## src/rtl/mkio_rx_assembler.sv

```systemverilog
// MIL-STD-1553 (MKIO) receive-side message assembler.
// Turns the per-word handshake from the hi_1575 receiver into complete
// messages: a command word followed by its data words, held in a 33-word
// buffer until the consumer acknowledges them. Incomplete, interrupted or
// surplus words are counted in a saturating drop counter.
module mkio_rx_assembler #(
  parameter int GAP_TIMEOUT = 2500,
  parameter int DROP_CNT_W  = 8
) (
  input  logic                  clock_100,
  input  logic                  reset,
  input  logic [15:0]           data_rx,
  input  logic [1:0]            data_received_rx,
  input  logic                  cha_chb_rx,
  input  logic                  msg_ack,
  input  logic [5:0]            rd_addr,
  output logic [15:0]           rd_data,
  output logic                  msg_valid,
  output logic [15:0]           msg_cmd,
  output logic [5:0]            msg_len,
  output logic                  msg_channel,
  output logic [1:0]            msg_status,
  output logic [DROP_CNT_W-1:0] drop_count
);

  localparam int GAP_W = $clog2(GAP_TIMEOUT + 1);
  localparam int SUM_W = ((DROP_CNT_W > 6) ? DROP_CNT_W : 6) + 1;
  localparam logic [GAP_W-1:0] GAP_LAST = GAP_W'(GAP_TIMEOUT - 1);

  localparam logic [1:0] ST_OK      = 2'd0;
  localparam logic [1:0] ST_TIMEOUT = 2'd1;
  localparam logic [1:0] ST_CHANNEL = 2'd2;

  typedef enum logic [1:0] {IDLE = 2'd0, COLLECT = 2'd1, DONE = 2'd2} state_t;

  // Number of data words announced by a command word. Mode codes
  // (subaddress 0 or 31) carry at most one data word, flagged by bit 4;
  // for ordinary subaddresses a word count of 0 means 32.
  function automatic logic [5:0] word_count(input logic [15:0] cmd);
    if (cmd[9:5] == 5'd0 || cmd[9:5] == 5'd31)
      return {5'd0, cmd[4]};
    else if (cmd[4:0] == 5'd0)
      return 6'd32;
    else
      return {1'b0, cmd[4:0]};
  endfunction

  // Add to the drop counter, pinning at all ones instead of wrapping.
  function automatic logic [DROP_CNT_W-1:0] sat_add(input logic [DROP_CNT_W-1:0] a,
                                                   input logic [5:0] b);
    logic [SUM_W-1:0] sum;
    sum = SUM_W'(a) + SUM_W'(b);
    if (sum[SUM_W-1:DROP_CNT_W] != '0)
      return '1;
    else
      return sum[DROP_CNT_W-1:0];
  endfunction

  logic            rx_vld_p0;
  logic            strobe;
  logic            rx_sync;
  logic [5:0]      rx_wc;

  state_t          state;
  state_t          state_nxt;

  logic [15:0]     cmd_q;
  logic [5:0]      exp_q;
  logic [5:0]      idx_q;
  logic [5:0]      idx_inc;
  logic            chan_q;
  logic [GAP_W-1:0] gap_q;

  logic [15:0]     buf_mem [0:32];

  logic            cmd_accept;
  logic            data_accept;
  logic            load_msg;
  logic [5:0]      drop_amt;
  logic [5:0]      ld_len;
  logic [1:0]      ld_status;
  logic [15:0]     ld_cmd;
  logic            ld_chan;

  // The receiver pulls bit0 low while a word is being read out and raises
  // it when the word is ready; the rising edge marks exactly one new word.
  assign strobe  = data_received_rx[0] & ~rx_vld_p0;
  assign rx_sync = data_received_rx[1];
  assign rx_wc   = word_count(data_rx);
  assign idx_inc = idx_q + 6'd1;

  // Edge-detect register; resets high so a level already high is not a word.
  always_ff @(posedge clock_100 or posedge reset) begin
    if (reset) rx_vld_p0 <= 1'b1;
    else       rx_vld_p0 <= data_received_rx[0];
  end

  // State register.
  always_ff @(posedge clock_100 or posedge reset) begin
    if (reset) state <= IDLE;
    else       state <= state_nxt;
  end

  // Next-state logic.
  always_comb begin
    state_nxt = state;
    case (state)
      IDLE: begin
        if (strobe && rx_sync)
          state_nxt = (rx_wc == 6'd0) ? DONE : COLLECT;
      end
      COLLECT: begin
        if (strobe && rx_sync)
          state_nxt = (rx_wc == 6'd0) ? DONE : COLLECT;
        else if (strobe && (cha_chb_rx != chan_q))
          state_nxt = DONE;
        else if (strobe) begin
          if (idx_inc == exp_q) state_nxt = DONE;
        end else if (gap_q == GAP_LAST)
          state_nxt = DONE;
      end
      DONE: begin
        if (msg_valid && msg_ack) state_nxt = IDLE;
      end
      default: state_nxt = IDLE;
    endcase
  end

  // Per-state actions: word acceptance, drop accounting and message hand-off.
  always_comb begin
    cmd_accept  = 1'b0;
    data_accept = 1'b0;
    load_msg    = 1'b0;
    drop_amt    = 6'd0;
    ld_len      = idx_q;
    ld_status   = ST_OK;
    ld_cmd      = cmd_q;
    ld_chan     = chan_q;
    case (state)
      IDLE: begin
        if (strobe && rx_sync) begin
          cmd_accept = 1'b1;
          if (rx_wc == 6'd0) begin
            load_msg = 1'b1;
            ld_len   = 6'd0;
            ld_cmd   = data_rx;
            ld_chan  = cha_chb_rx;
          end
        end else if (strobe) begin
          drop_amt = 6'd1;
        end
      end
      COLLECT: begin
        if (strobe && rx_sync) begin
          // A new command abandons the partial message: the old command
          // plus every data word collected so far is lost.
          cmd_accept = 1'b1;
          drop_amt   = idx_inc;
          if (rx_wc == 6'd0) begin
            load_msg = 1'b1;
            ld_len   = 6'd0;
            ld_cmd   = data_rx;
            ld_chan  = cha_chb_rx;
          end
        end else if (strobe && (cha_chb_rx != chan_q)) begin
          drop_amt  = 6'd1;
          load_msg  = 1'b1;
          ld_status = ST_CHANNEL;
        end else if (strobe) begin
          data_accept = 1'b1;
          if (idx_inc == exp_q) begin
            load_msg = 1'b1;
            ld_len   = idx_inc;
          end
        end else if (gap_q == GAP_LAST) begin
          load_msg  = 1'b1;
          ld_status = ST_TIMEOUT;
        end
      end
      DONE: begin
        if (strobe) drop_amt = 6'd1;
      end
      default: ;
    endcase
  end

  // Control registers: gap timer, message descriptor and drop counter.
  always_ff @(posedge clock_100 or posedge reset) begin
    if (reset) begin
      gap_q       <= '0;
      msg_valid   <= 1'b0;
      msg_cmd     <= 16'h0;
      msg_len     <= 6'd0;
      msg_channel <= 1'b0;
      msg_status  <= 2'd0;
      drop_count  <= '0;
    end else begin
      if (state != COLLECT || strobe) gap_q <= '0;
      else                            gap_q <= gap_q + 1'b1;

      if (load_msg) begin
        msg_valid   <= 1'b1;
        msg_cmd     <= ld_cmd;
        msg_len     <= ld_len;
        msg_channel <= ld_chan;
        msg_status  <= ld_status;
      end else if (msg_valid && msg_ack) begin
        msg_valid <= 1'b0;
      end

      if (drop_amt != 6'd0) drop_count <= sat_add(drop_count, drop_amt);
    end
  end

  // Working registers for the message being collected.
  always_ff @(posedge clock_100) begin
    if (cmd_accept) begin
      cmd_q  <= data_rx;
      exp_q  <= rx_wc;
      chan_q <= cha_chb_rx;
      idx_q  <= 6'd0;
    end else if (data_accept) begin
      idx_q  <= idx_inc;
    end
  end

  // Message buffer: command at address 0, data words at 1..32.
  always_ff @(posedge clock_100) begin
    if (cmd_accept)  buf_mem[0]       <= data_rx;
    if (data_accept) buf_mem[idx_inc] <= data_rx;
  end

  // Registered read port; addresses past the buffer read as zero.
  always_ff @(posedge clock_100 or posedge reset) begin
    if (reset)                rd_data <= 16'h0;
    else if (rd_addr <= 6'd32) rd_data <= buf_mem[rd_addr];
    else                      rd_data <= 16'h0;
  end

endmodule

```

## config.mk

```make
export PLATFORM = ihp-sg13g2
export DESIGN_NAME = mkio_rx_assembler
export DESIGN_NICKNAME = d
export VERILOG_FILES = /design/src/rtl/mkio_rx_assembler.sv
export SDC_FILE = /design/constraint.sdc
export NUM_CORES = 1
export LEC_CHECK = 0
export BUFFER_PORTS_ARGS = -buffer_cell sg13g2_buf_2
export CORE_MARGIN = 20
export CORE_UTILIZATION = 35
export DETAILED_ROUTE_END_ITERATION = 7
export HOLD_SLACK_MARGIN = 0.15
export SYNTH_ARGS = -nofsm -noshare
export SYNTH_HDL_FRONTEND = slang
export SYNTH_SLANG_ARGS = --single-unit
```

## constraint.sdc

```tcl
create_clock -name clock_100 -period 2 [get_ports clock_100]
set_input_delay 0.2 -clock clock_100 [delete_from_list [all_inputs] [get_ports clock_100]]
set_output_delay 0.2 -clock clock_100 [all_outputs]
set_load 0.03 [all_outputs]
```

==> flow_metrics.env, run 1 <==
export IMPL_outcome="finished with violations"
export IMPL_violations="max-fanout violations"
export IMPL_grt_most_used_layer="Metal2"
export IMPL_synth_seq_cells=622
export IMPL_layout_commonest_cell="dfrbpq_1"
export IMPL_rsz0062_at_grt="false"
export IMPL_fin_crit_ns=1.93
export IMPL_maxSlewViolCount=0
export IMPL_pwr_share_clk=0.335
export IMPL_power_frac_seq=0.578
export IMPL_cts_num_sinks=622
export IMPL_via_count=18459
export IMPL_worstPathRequired_ns=2.22
export IMPL_num_rows=103
export IMPL_setup_viol=0
export IMPL_worst_setup_path_start_kind="input port"
export IMPL_synthDistinctLibCells=37
export IMPL_syn_area_sq_um=54500
export IMPL_power_density_nw_per_um2=498
export IMPL_mostFrequentLayoutCells="dfrbpq_1, mux2_1, tiehi"
export IMPL_grt_max_degree=17
export IMPL_postSynthCellCount=2210
export IMPL_worstSetupPathType="input port to flop"
export IMPL_netSwitchingFraction=0.172
export IMPL_fin_nets=3083
export IMPL_ys_seq_area_frac=0.559
export IMPL_root_buffer="buf_16"
export IMPL_dp_hpwl_mm=80.8
export IMPL_die_h_um=435
export IMPL_fillers=8850
export IMPL_clk_latency_ns=0.34
export IMPL_drive_gt1_frac=0.101
export IMPL_drv_fanout=1
export IMPL_power_switching_mw=5.53
export IMPL_drt_vias_per_instance=6.04
export IMPL_coreArea_sq_um=153000
export IMPL_yosysWarningCount=1
export IMPL_ios=78
export IMPL_regArea_sq_um=30500
export IMPL_metal4_usage=0.000573
export IMPL_final_setup_worst_slack_ns=0.0672
export IMPL_die_x_um=435
export IMPL_place_ws_ns=-0.0222
export IMPL_start_util=0.355
export IMPL_cts_tree="done"
export IMPL_multi_input_area_sq_um=20900
export IMPL_drc=0
export IMPL_grt_pass1_wl_mm=156
export IMPL_hold_path_class="input port to async pin"
export IMPL_clock_path_buffers=3
export IMPL_max_freq_mhz=517
export IMPL_grt_use_total=0.0721
export IMPL_total_power_mw=32.0
export IMPL_synth_area_leader_cell="dfrbpq_1"
export IMPL_power_static_leakage_nw=5990
export IMPL_vdd_ir_drop_max_v=0.0215
export IMPL_drt_iter0_markers=781
export IMPL_cp_arrival_ns=2.15
export IMPL_grt_overflow=0
export IMPL_intPower_mw=26.5
export IMPL_gr_usage_metal2=0.173
export IMPL_htree_num_levels=4
export IMPL_gp_congestion=0.458
export IMPL_synth_area_top_cells="dfrbpq_1, mux2_1, mux4_1"
export IMPL_cts_buffers=95
export IMPL_slew_headroom=0.855
export IMPL_use_metal3=0.120
export IMPL_hold_viol=0
export IMPL_syn_to_final_growth_pct=18.0
export IMPL_final_period_utilization=0.966
export IMPL_diodes=0
export IMPL_grt_pass1_vias=19907
export IMPL_drtAntennaViolNets=0
export IMPL_clkTransAtPathRegs_ns=0.02
export IMPL_tap_cells=0
export IMPL_antenna_found_initial=0
export IMPL_drt_wirelength_per_cell_um=34.6
export IMPL_combPwrFrac=0.087
export IMPL_die_area_sq_um=189000
export IMPL_syn_area_per_cell_sq_um=24.7
export IMPL_skew_ns=0.0118
export IMPL_cp_end_kind="flop"
export IMPL_maxCapViolCount=0
export IMPL_io_buffers=77
export IMPL_synth_top_area_frac=0.559
export IMPL_totalWireLength_mm=106
export IMPL_worst_pin_slew_ns=0.365
export IMPL_dr_pass1_iters=4
export IMPL_cp_max_fo=8
==> final timing paths <==
| path | start | to | slack (ns) | cells past startpoint |
|---|---|---|---|---|
| max | cha_chb_rx | buf_mem[1][12] | 0.07 | 9 |
| min | reset | msg_cmd[0] | 0.21 | 2 |
| max reg2reg | idx_q[2] | msg_status[1] | 0.09 | 10 |
| min reg2reg | buf_mem[6][9] | buf_mem[6][9] | 0.28 | 2 |
| max in group asynchronous | reset | msg_cmd[1] | 1.28 | 5 |
| min in group clock_100 | rd_addr[4] | rd_data[12] | 0.25 | 4 |
==> area by class of cell <==
class | instances | area share
clock buffer | 97 | 0.0684
inverter | 35 | 0.00305
clock inverter | 1 | 0.000113
tie | 557 | 0.0629
multi-input combinational | 1304 | 0.326
sequential | 622 | 0.474
timing repair buffer | 440 | 0.0657
==> critical path: stages <==
cell           delay, ns
dlygate4sd3_1       0.36
buf_2               0.11
xor2_1              0.12
or4_1               0.29
buf_2               0.17
nor3_1              0.19
nand2_1             0.32
buf_2               0.22
mux2_1              0.16
==> cells in the mapped netlist, drive strengths merged <==
cell / n
dfrbpq: 622
mux2: 594
buf: 248
mux4: 117
nand2: 109
o21ai: 97
nor2: 68
nand2b: 45
inv: 35
nand3: 33
a21oi: 32
a221oi: 26
a21o: 25
a22oi: 23
and2: 22
xnor2: 22
nor3: 18
nand4: 16
nor2b: 11
and3: 9
nor4: 9
or2: 9
xor2: 7
nand3b: 5
and4: 4
or4: 2
or3: 1
tiehi: 1
==> registers in the layout (all words and copies together) (netlist names) <==
signal and cells:
msg_status 2, msg_channel 1, exp_q 6, drop_count 8
rd_data 16, gap_q 12, rx_vld_p0 1, chan_q 1
buf_mem 528, msg_cmd 16, state 2, msg_valid 1
msg_len 6, idx_q 6, cmd_q 16
==> power by group through the flow <==
stage	clock, mW	sequential (mW)	combinational, mW
6_report	10.7	18.5	2.78
5_1_grt	11.3	18.6	3.03
3_3_place_gp	0	18.7	2.74
4_1_cts	10.8	18.5	2.80
3_5_place_dp	0	18.7	2.76
2_1_floorplan	0	18.7	1.93
==> cell families after synthesis <==
logic type	after synthesis	synth area share
other	1	0.000133
xor gates and xnor gates	29	0.00773
AOI/OAI and AO/OA	203	0.0391
and+or+nand+nor	361	0.0574
DFF	622	0.559
buffers and inverters	283	0.0568
muxes	711	0.280
==> repair_timing <==
| item | in CTS | in global routing |
|---|---|---|
| hold buffers | 21 | 0 |
| gates resized for setup | 1 | 8 |
| hold endpoints to repair | 45 | 0 |
| setup buffers | 0 | 5 |
| setup endpoints to repair | 6 | 140 |
==> per-stage QoR <==
stage / cells / hold slack [ns] / util / setup TNS, ns / area, sq um
3_3_place_gp: 2932 / 0.271 / 0.387 / -0.00396 / 59500
6_report: 3056 / 0.212 / 0.419 / 0 / 64300
5_1_grt: 3056 / 0.156 / 0.419 / 0 / 64300
2_1_floorplan: 2766 / 0.262 / - / 0 / 58500
3_5_place_dp: 2932 / 0.276 / 0.387 / -0.0999 / 59500
4_1_cts: 3051 / 0.168 / 0.418 / 0 / 64200
==> per-layer routing <==
metal,vias up,wire length [um]
Metal5,-,0
Metal4,0,1890
Metal3,214,48200
Metal2,8588,55700
Metal1,9657,-
Power figures use the tool's default switching activity.
==> run 2, diff against run 1 <==
- CORE_UTILIZATION: 35 -> 61
- PLACE_DENSITY: not set -> 0.82
==> run 2 against run 1 <==
Net effect: worst setup slack worse by 0.071 ns; die area down 39%; clock skew up 0.0013 ns; the run ends with max-fanout violations, negative setup slack unresolved; register-to-register slack worse by 0.04 ns; combinational power up 3%; total power up 0.11%; critical path depth unchanged; count of clock-buffer cells in the layout unchanged; sequential cell count unchanged; sequential power about the same; worst hold slack worse by 0.0044 ns; via count up 5.4%.
==> flow_metrics.env, run 2 (same netlist as run 1, synthesis figures left out) <==
export IMPL_mostFrequentLayoutCells="dfrbpq_1, mux2_1, tiehi"
export IMPL_gp_congestion=0.490
export IMPL_hold_slack_ns=0.208
export IMPL_cts_tree="done"
export IMPL_die_h_um=339
export IMPL_placed_cells=2928
export IMPL_worst_setup_path_start_kind="input port"
export IMPL_antenna_found_initial=0
export IMPL_outcome="finished with violations"
export IMPL_maxSlewViolCount=0
export IMPL_cp_max_fo=7
export IMPL_clk_latency_ns=0.34
export IMPL_skew_ns=0.0131
export IMPL_maxCapViolCount=0
export IMPL_cts_buffers=95
export IMPL_fin_tns_setup_ns=-0.00410
export IMPL_total_power_mw=32.1
export IMPL_final_period_utilization=1.00
export IMPL_slew_headroom=0.787
export IMPL_cp_arrival_ns=2.22
export IMPL_drt_wirelength_per_cell_um=34.6
export IMPL_syn_to_final_growth_pct=17.6
export IMPL_drtAntennaViolNets=0
export IMPL_max_stage_delay_ns=0.36
export IMPL_layout_commonest_cell="dfrbpq_1"
export IMPL_drt_iter0_markers=1084
export IMPL_power_static_leakage_nw=1990
export IMPL_critical_path_top_delay_family="simple AND/OR/NAND/NOR gates"
export IMPL_coreArea_sq_um=88000
export IMPL_htree_num_levels=4
export IMPL_grt_pass1_wl_mm=159
export IMPL_tap_cells=0
export IMPL_fillers=3369
export IMPL_grt_pass1_vias=20667
export IMPL_hold_path_class="input port to flop"
export IMPL_via_count=19448
export IMPL_drv_fanout=1
export IMPL_violations="max-fanout violations, negative setup slack"
export IMPL_clock_path_buffers=3
export IMPL_diodes=0
export IMPL_path_buf_inv=3
export IMPL_regMostFlops="buf_mem"
export IMPL_num_rows=78
export IMPL_max_freq_mhz=499
export IMPL_drc=0
export IMPL_fin_nets=3080
export IMPL_drive_gt1_frac=0.0970
export IMPL_cp_slowest_cell="dlygate4sd3_1"
export IMPL_largest_register_ffs=528
export IMPL_totalWireLength_mm=106
export IMPL_root_buffer="buf_16"
export IMPL_final_setup_worst_slack_ns=-0.00410
export IMPL_dp_hpwl_mm=79.3
export IMPL_grt_max_degree=17
export IMPL_worst_pin_slew_ns=0.535
export IMPL_die_area_sq_um=115000
export IMPL_cp_end_kind="flop"
export IMPL_die_x_um=339
export IMPL_cts_num_sinks=622
export IMPL_worstSetupPathType="input port to flop"
export IMPL_grt_use_total=0.118
export IMPL_ios=78
export IMPL_place_ws_ns=0.00804
export IMPL_power_density_nw_per_um2=501
export IMPL_fin_crit_ns=2.00
export IMPL_worstPathRequired_ns=2.21
export IMPL_instances_no_fill=3053
export IMPL_cp_cell_sequence="dlygate4sd3_1 > buf_2 > xor2_1 > or4_1 > nor2_2 > nand2_1 > nor2_1 > buf_4 > mux2_1"
export IMPL_setup_viol=1
export IMPL_io_buffers=77
export IMPL_hold_viol=0
export IMPL_start_util=0.619
export IMPL_grt_overflow=0
export IMPL_vdd_ir_drop_max_v=0.0137
export IMPL_clkTransAtPathRegs_ns=0.03
export IMPL_dr_pass1_iters=5
export IMPL_drt_vias_per_instance=6.37
[run 2: changes by cell type in the layout (fill, tap and decap cells not counted), sizes merged]
cell,change
dlygate4sd3,-1
buf,-2
[run 2: final timing paths]
check,startpoint,to,slack [ns],cells after the start
worst max-delay path,cha_chb_rx,buf_mem[12][7],-0.004,9
worst min-delay path,data_received_rx[0],msg_status[1],0.21,4
worst max register to register,idx_q[2],buf_mem[12][7],0.05,7
worst min register to register,buf_mem[14][9],buf_mem[14][9],0.29,2
max in group asynchronous,reset,rd_data[11],1.26,4
min in group asynchronous,reset,rd_data[9],0.24,2
[run 2: worst min-delay path: cells and delay by family]
family | cells | cell delay (ns)
AO/OA/AOI/OAI | 1 | 0.08
buffers and inverters | 1 | 0.08
AND/OR/NAND/NOR | 2 | 0.16
[run 2: final cells by class]
type | instances | area [sq um] | share of cell area
clock inverters | 1 | 7.26 | 0.000113
repair buffers | 437 | 4020 | 0.0627
tie cells | 557 | 4040 | 0.0631
inverters | 35 | 196 | 0.00306
clock buffers | 97 | 4400 | 0.0687
flip-flops and latches | 622 | 30500 | 0.476
multi-input cells | 1304 | 20900 | 0.327
[run 2: repair_timing]
| item | in CTS | in global routing |
|---|---|---|
| pin swaps | 1 | 3 |
| setup endpoints to repair | 1 | 173 |
| setup buffers | 2 | 5 |
| hold endpoints to repair | 37 | 0 |
| hold buffers | 20 | 0 |
| resized for setup | 0 | 9 |
[run 2: through the flow]
step,cell area [sq um],util
6_report,64100,0.728
4_1_cts,64000,0.727
5_1_grt,64100,0.728
3_5_place_dp,59200,0.673
3_3_place_gp,59200,0.673
2_1_floorplan,58500,-
[run 2: metal layers]
metal   up-vias  GRT usage  routed length [um]  part of all wire
Metal4       11    0.00326                3420             0.032
Metal3      528      0.189               46800              0.44
Metal2     9246      0.291               55400              0.52
Metal1     9663          -                   -                 -
Metal5        -          0                  68           0.00064
[run 2: report_power, final]
part / internal (mW) / total [mW] / switching (mW)
sequential: 18.1 / 18.5 / 0.369
combinational: 1.33 / 2.85 / 1.52
clock: 7.04 / 10.7 / 3.68
total: 26.5 / 32.1 / 5.57
==> run 3, diff against run 2 <==
- BUFFER_PORTS_ARGS: -buffer_cell sg13g2_buf_2 -> not set
- CORE_UTILIZATION: 61 -> 62
- DONT_BUFFER_PORTS: not set -> 1
==> run 3 against run 2 <==
Net effect: the flow finishes with violations (max-fanout violations); wire length increased by 1.6%; sequential power about the same; sequential share of layout area increased by 0.73 points; clock power about the same; first-iteration DRC count increased by 3.5%; global-route usage decreased by 0.13 points; worst setup slack improved by 0.056 ns; non-clock buffer count decreased by 128; design area decreased by 1.5%; largest cell class unchanged.
==> flow_metrics.env, run 3 (same netlist as run 1, synthesis figures left out) <==
export IMPL_dr_pass1_iters=6
export IMPL_utilization=0.732
export IMPL_maxSlewViolCount=0
export IMPL_die_h_um=336
export IMPL_rrSetupSlack_ns=0.05
export IMPL_outcome="finished with violations"
export IMPL_use_metal3=0.187
export IMPL_drv_fanout=3
export IMPL_dp_hpwl_mm=69.4
export IMPL_final_period_utilization=0.974
export IMPL_ios=78
export IMPL_worstPathRequired_ns=2.20
export IMPL_max_freq_mhz=513
export IMPL_pwr_share_clk=0.338
export IMPL_drc=0
export IMPL_syn_to_final_growth_pct=15.8
export IMPL_htree_num_levels=4
export IMPL_power_frac_seq=0.592
export IMPL_cts_buffers=95
export IMPL_worst_pin_slew_ns=0.814
export IMPL_drtAntennaViolNets=0
export IMPL_fin_crit_ns=1.95
export IMPL_hold_path_class="input port to flop"
export IMPL_gr_usage_metal2=0.289
export IMPL_die_area_sq_um=113000
export IMPL_gp_congestion=0.465
export IMPL_intPower_mw=26.4
export IMPL_placed_cells=2696
export IMPL_layout_commonest_cell="dfrbpq_1"
export IMPL_tap_cells=0
export IMPL_cts_tree="done"
export IMPL_r2r_start="chan_q"
export IMPL_clkTransAtPathRegs_ns=0.02
export IMPL_drive_gt1_frac=0.0718
export IMPL_cp_end_kind="flop"
export IMPL_start_util=0.632
export IMPL_holdPathEnd="rd_data[8]"
export IMPL_num_rows=77
export IMPL_die_x_um=336
export IMPL_vdd_ir_drop_max_v=0.00489
export IMPL_grt_most_used_layer="Metal2"
export IMPL_grt_overflow=0
export IMPL_mostFrequentLayoutCells="dfrbpq_1, mux2_1, tiehi"
export IMPL_clock_path_buffers=3
export IMPL_coreArea_sq_um=86200
export IMPL_largest_register_ffs=528
export IMPL_grt_pass1_wl_mm=154
export IMPL_diodes=0
export IMPL_drt_iter0_markers=1122
export IMPL_grt_use_total=0.117
export IMPL_power_switching_mw=5.40
export IMPL_total_power_mw=31.7
export IMPL_metal4_usage=0.00177
export IMPL_antenna_found_initial=2
export IMPL_netSwitchingFraction=0.170
export IMPL_drt_vias_per_instance=6.56
export IMPL_finalInstanceArea_sq_um=63100
export IMPL_setup_viol=0
export IMPL_totalWireLength_mm=107
export IMPL_power_static_leakage_nw=1930
export IMPL_hold_depth=3
export IMPL_placed_area_sq_um=57300
export IMPL_slew_headroom=0.675
export IMPL_worstSetupPathType="flop to flop"
export IMPL_via_count=19188
export IMPL_grt_max_degree=167
export IMPL_instances_no_fill=2925
export IMPL_fin_tns_setup_ns=0
export IMPL_cp_max_fo=8
export IMPL_cts_num_sinks=622
export IMPL_hold_viol=0
export IMPL_worst_setup_path_start_kind="flop"
export IMPL_worstReg2RegEnd="buf_mem[22][13]"
export IMPL_combPwrFrac=0.070
export IMPL_skew_ns=0.0106
export IMPL_maxCapViolCount=0
export IMPL_min_delay_start="rd_addr[4]"
export IMPL_io_buffers=0
export IMPL_clk_latency_ns=0.33
export IMPL_regMostFlops="buf_mem"
export IMPL_root_buffer="buf_16"
export IMPL_cp_arrival_ns=2.15
export IMPL_reg2reg_depth=9
export IMPL_violations="max-fanout violations"
export IMPL_grt_pass1_vias=19658
export IMPL_drt_wirelength_per_cell_um=36.7
export IMPL_fin_nets=2952
export IMPL_power_density_nw_per_um2=503
[run 3: cell types whose count changed in the layout (fill, tap and decap cells not counted), moves of 2 or more]
cell           before  now
buf_2             144   50
nor2_1             64   62
buf_4              24   22
nand2_1           105  102
nand2_2             4    7
buf_1             235  191
dlygate4sd3_1      20   31
nor2_2              4    6
[run 3: routing by layer]
metal,wire [um],vias up,share of wire
Metal1,-,9392,-
Metal3,48000,528,0.45
Metal2,55900,9264,0.52
Metal5,61,-,0.00057
Metal4,3460,4,0.032
[run 3: worst max-delay path, cell delays in order (launching register included)]
cell and delay (ns):
dfrbpq_2 0.20, xor2_1 0.13, or4_2 0.35, buf_1 0.11, nor2_2 0.07, and3_2 0.19, nand2_1 0.10, buf_4 0.15
mux2_1 0.14, dlygate4sd3_1 0.38
[run 3: worst max path at each step]
stage                     startpoint               to  slack, ns  cells past startpoint
final                         chan_q  buf_mem[22][13]       0.05                      9
after global routing          chan_q  buf_mem[22][13]      -0.03                      9
after CTS                     chan_q   buf_mem[1][13]     0.0009                      7
after detailed placement      chan_q   buf_mem[20][4]      -0.11                      6
after global placement      state[0]   buf_mem[20][4]      -0.07                      6
after floorplan             state[1]  buf_mem[30][10]       0.42                     12
[run 3: power groups by stage]
stage          Clock (mW)  Sequential, mW  Combinational (mW)
3_3_place_gp            0            18.9                1.85
3_5_place_dp            0            18.9                1.91
5_1_grt              11.1            18.9                2.45
4_1_cts              10.7            18.8                2.10
6_report             10.7            18.8                2.23
2_1_floorplan           0            18.7                1.93
[run 3: area by class of cell]
type	count	area [sq um]
inverter	35	196
fill	3248	23100
clock inverter	1	7.26
sequential	622	30500
multi-input combinational	1304	21000
clock buffer	97	4400
tie	557	4040
timing repair buffer	309	3020
[run 3: repair_timing]
item,CTS,global route
hold buffers,29,2
gates resized for setup,2,15
hold endpoints to repair,558,65
setup endpoints to repair,46,233
setup buffers,6,17
pin swaps,0,8
[run 3: through the flow]
| stage | worst slack [ns] | hold WS, ns |
|---|---|---|
| after detailed placement | -0.107 | 0.257 |
| after global placement | -0.0737 | 0.254 |
| final | 0.0517 | 0.158 |
| after CTS | 0.000924 | -0.0415 |
| after floorplan | 0.420 | 0.262 |
| after global routing | -0.0304 | 0.175 |
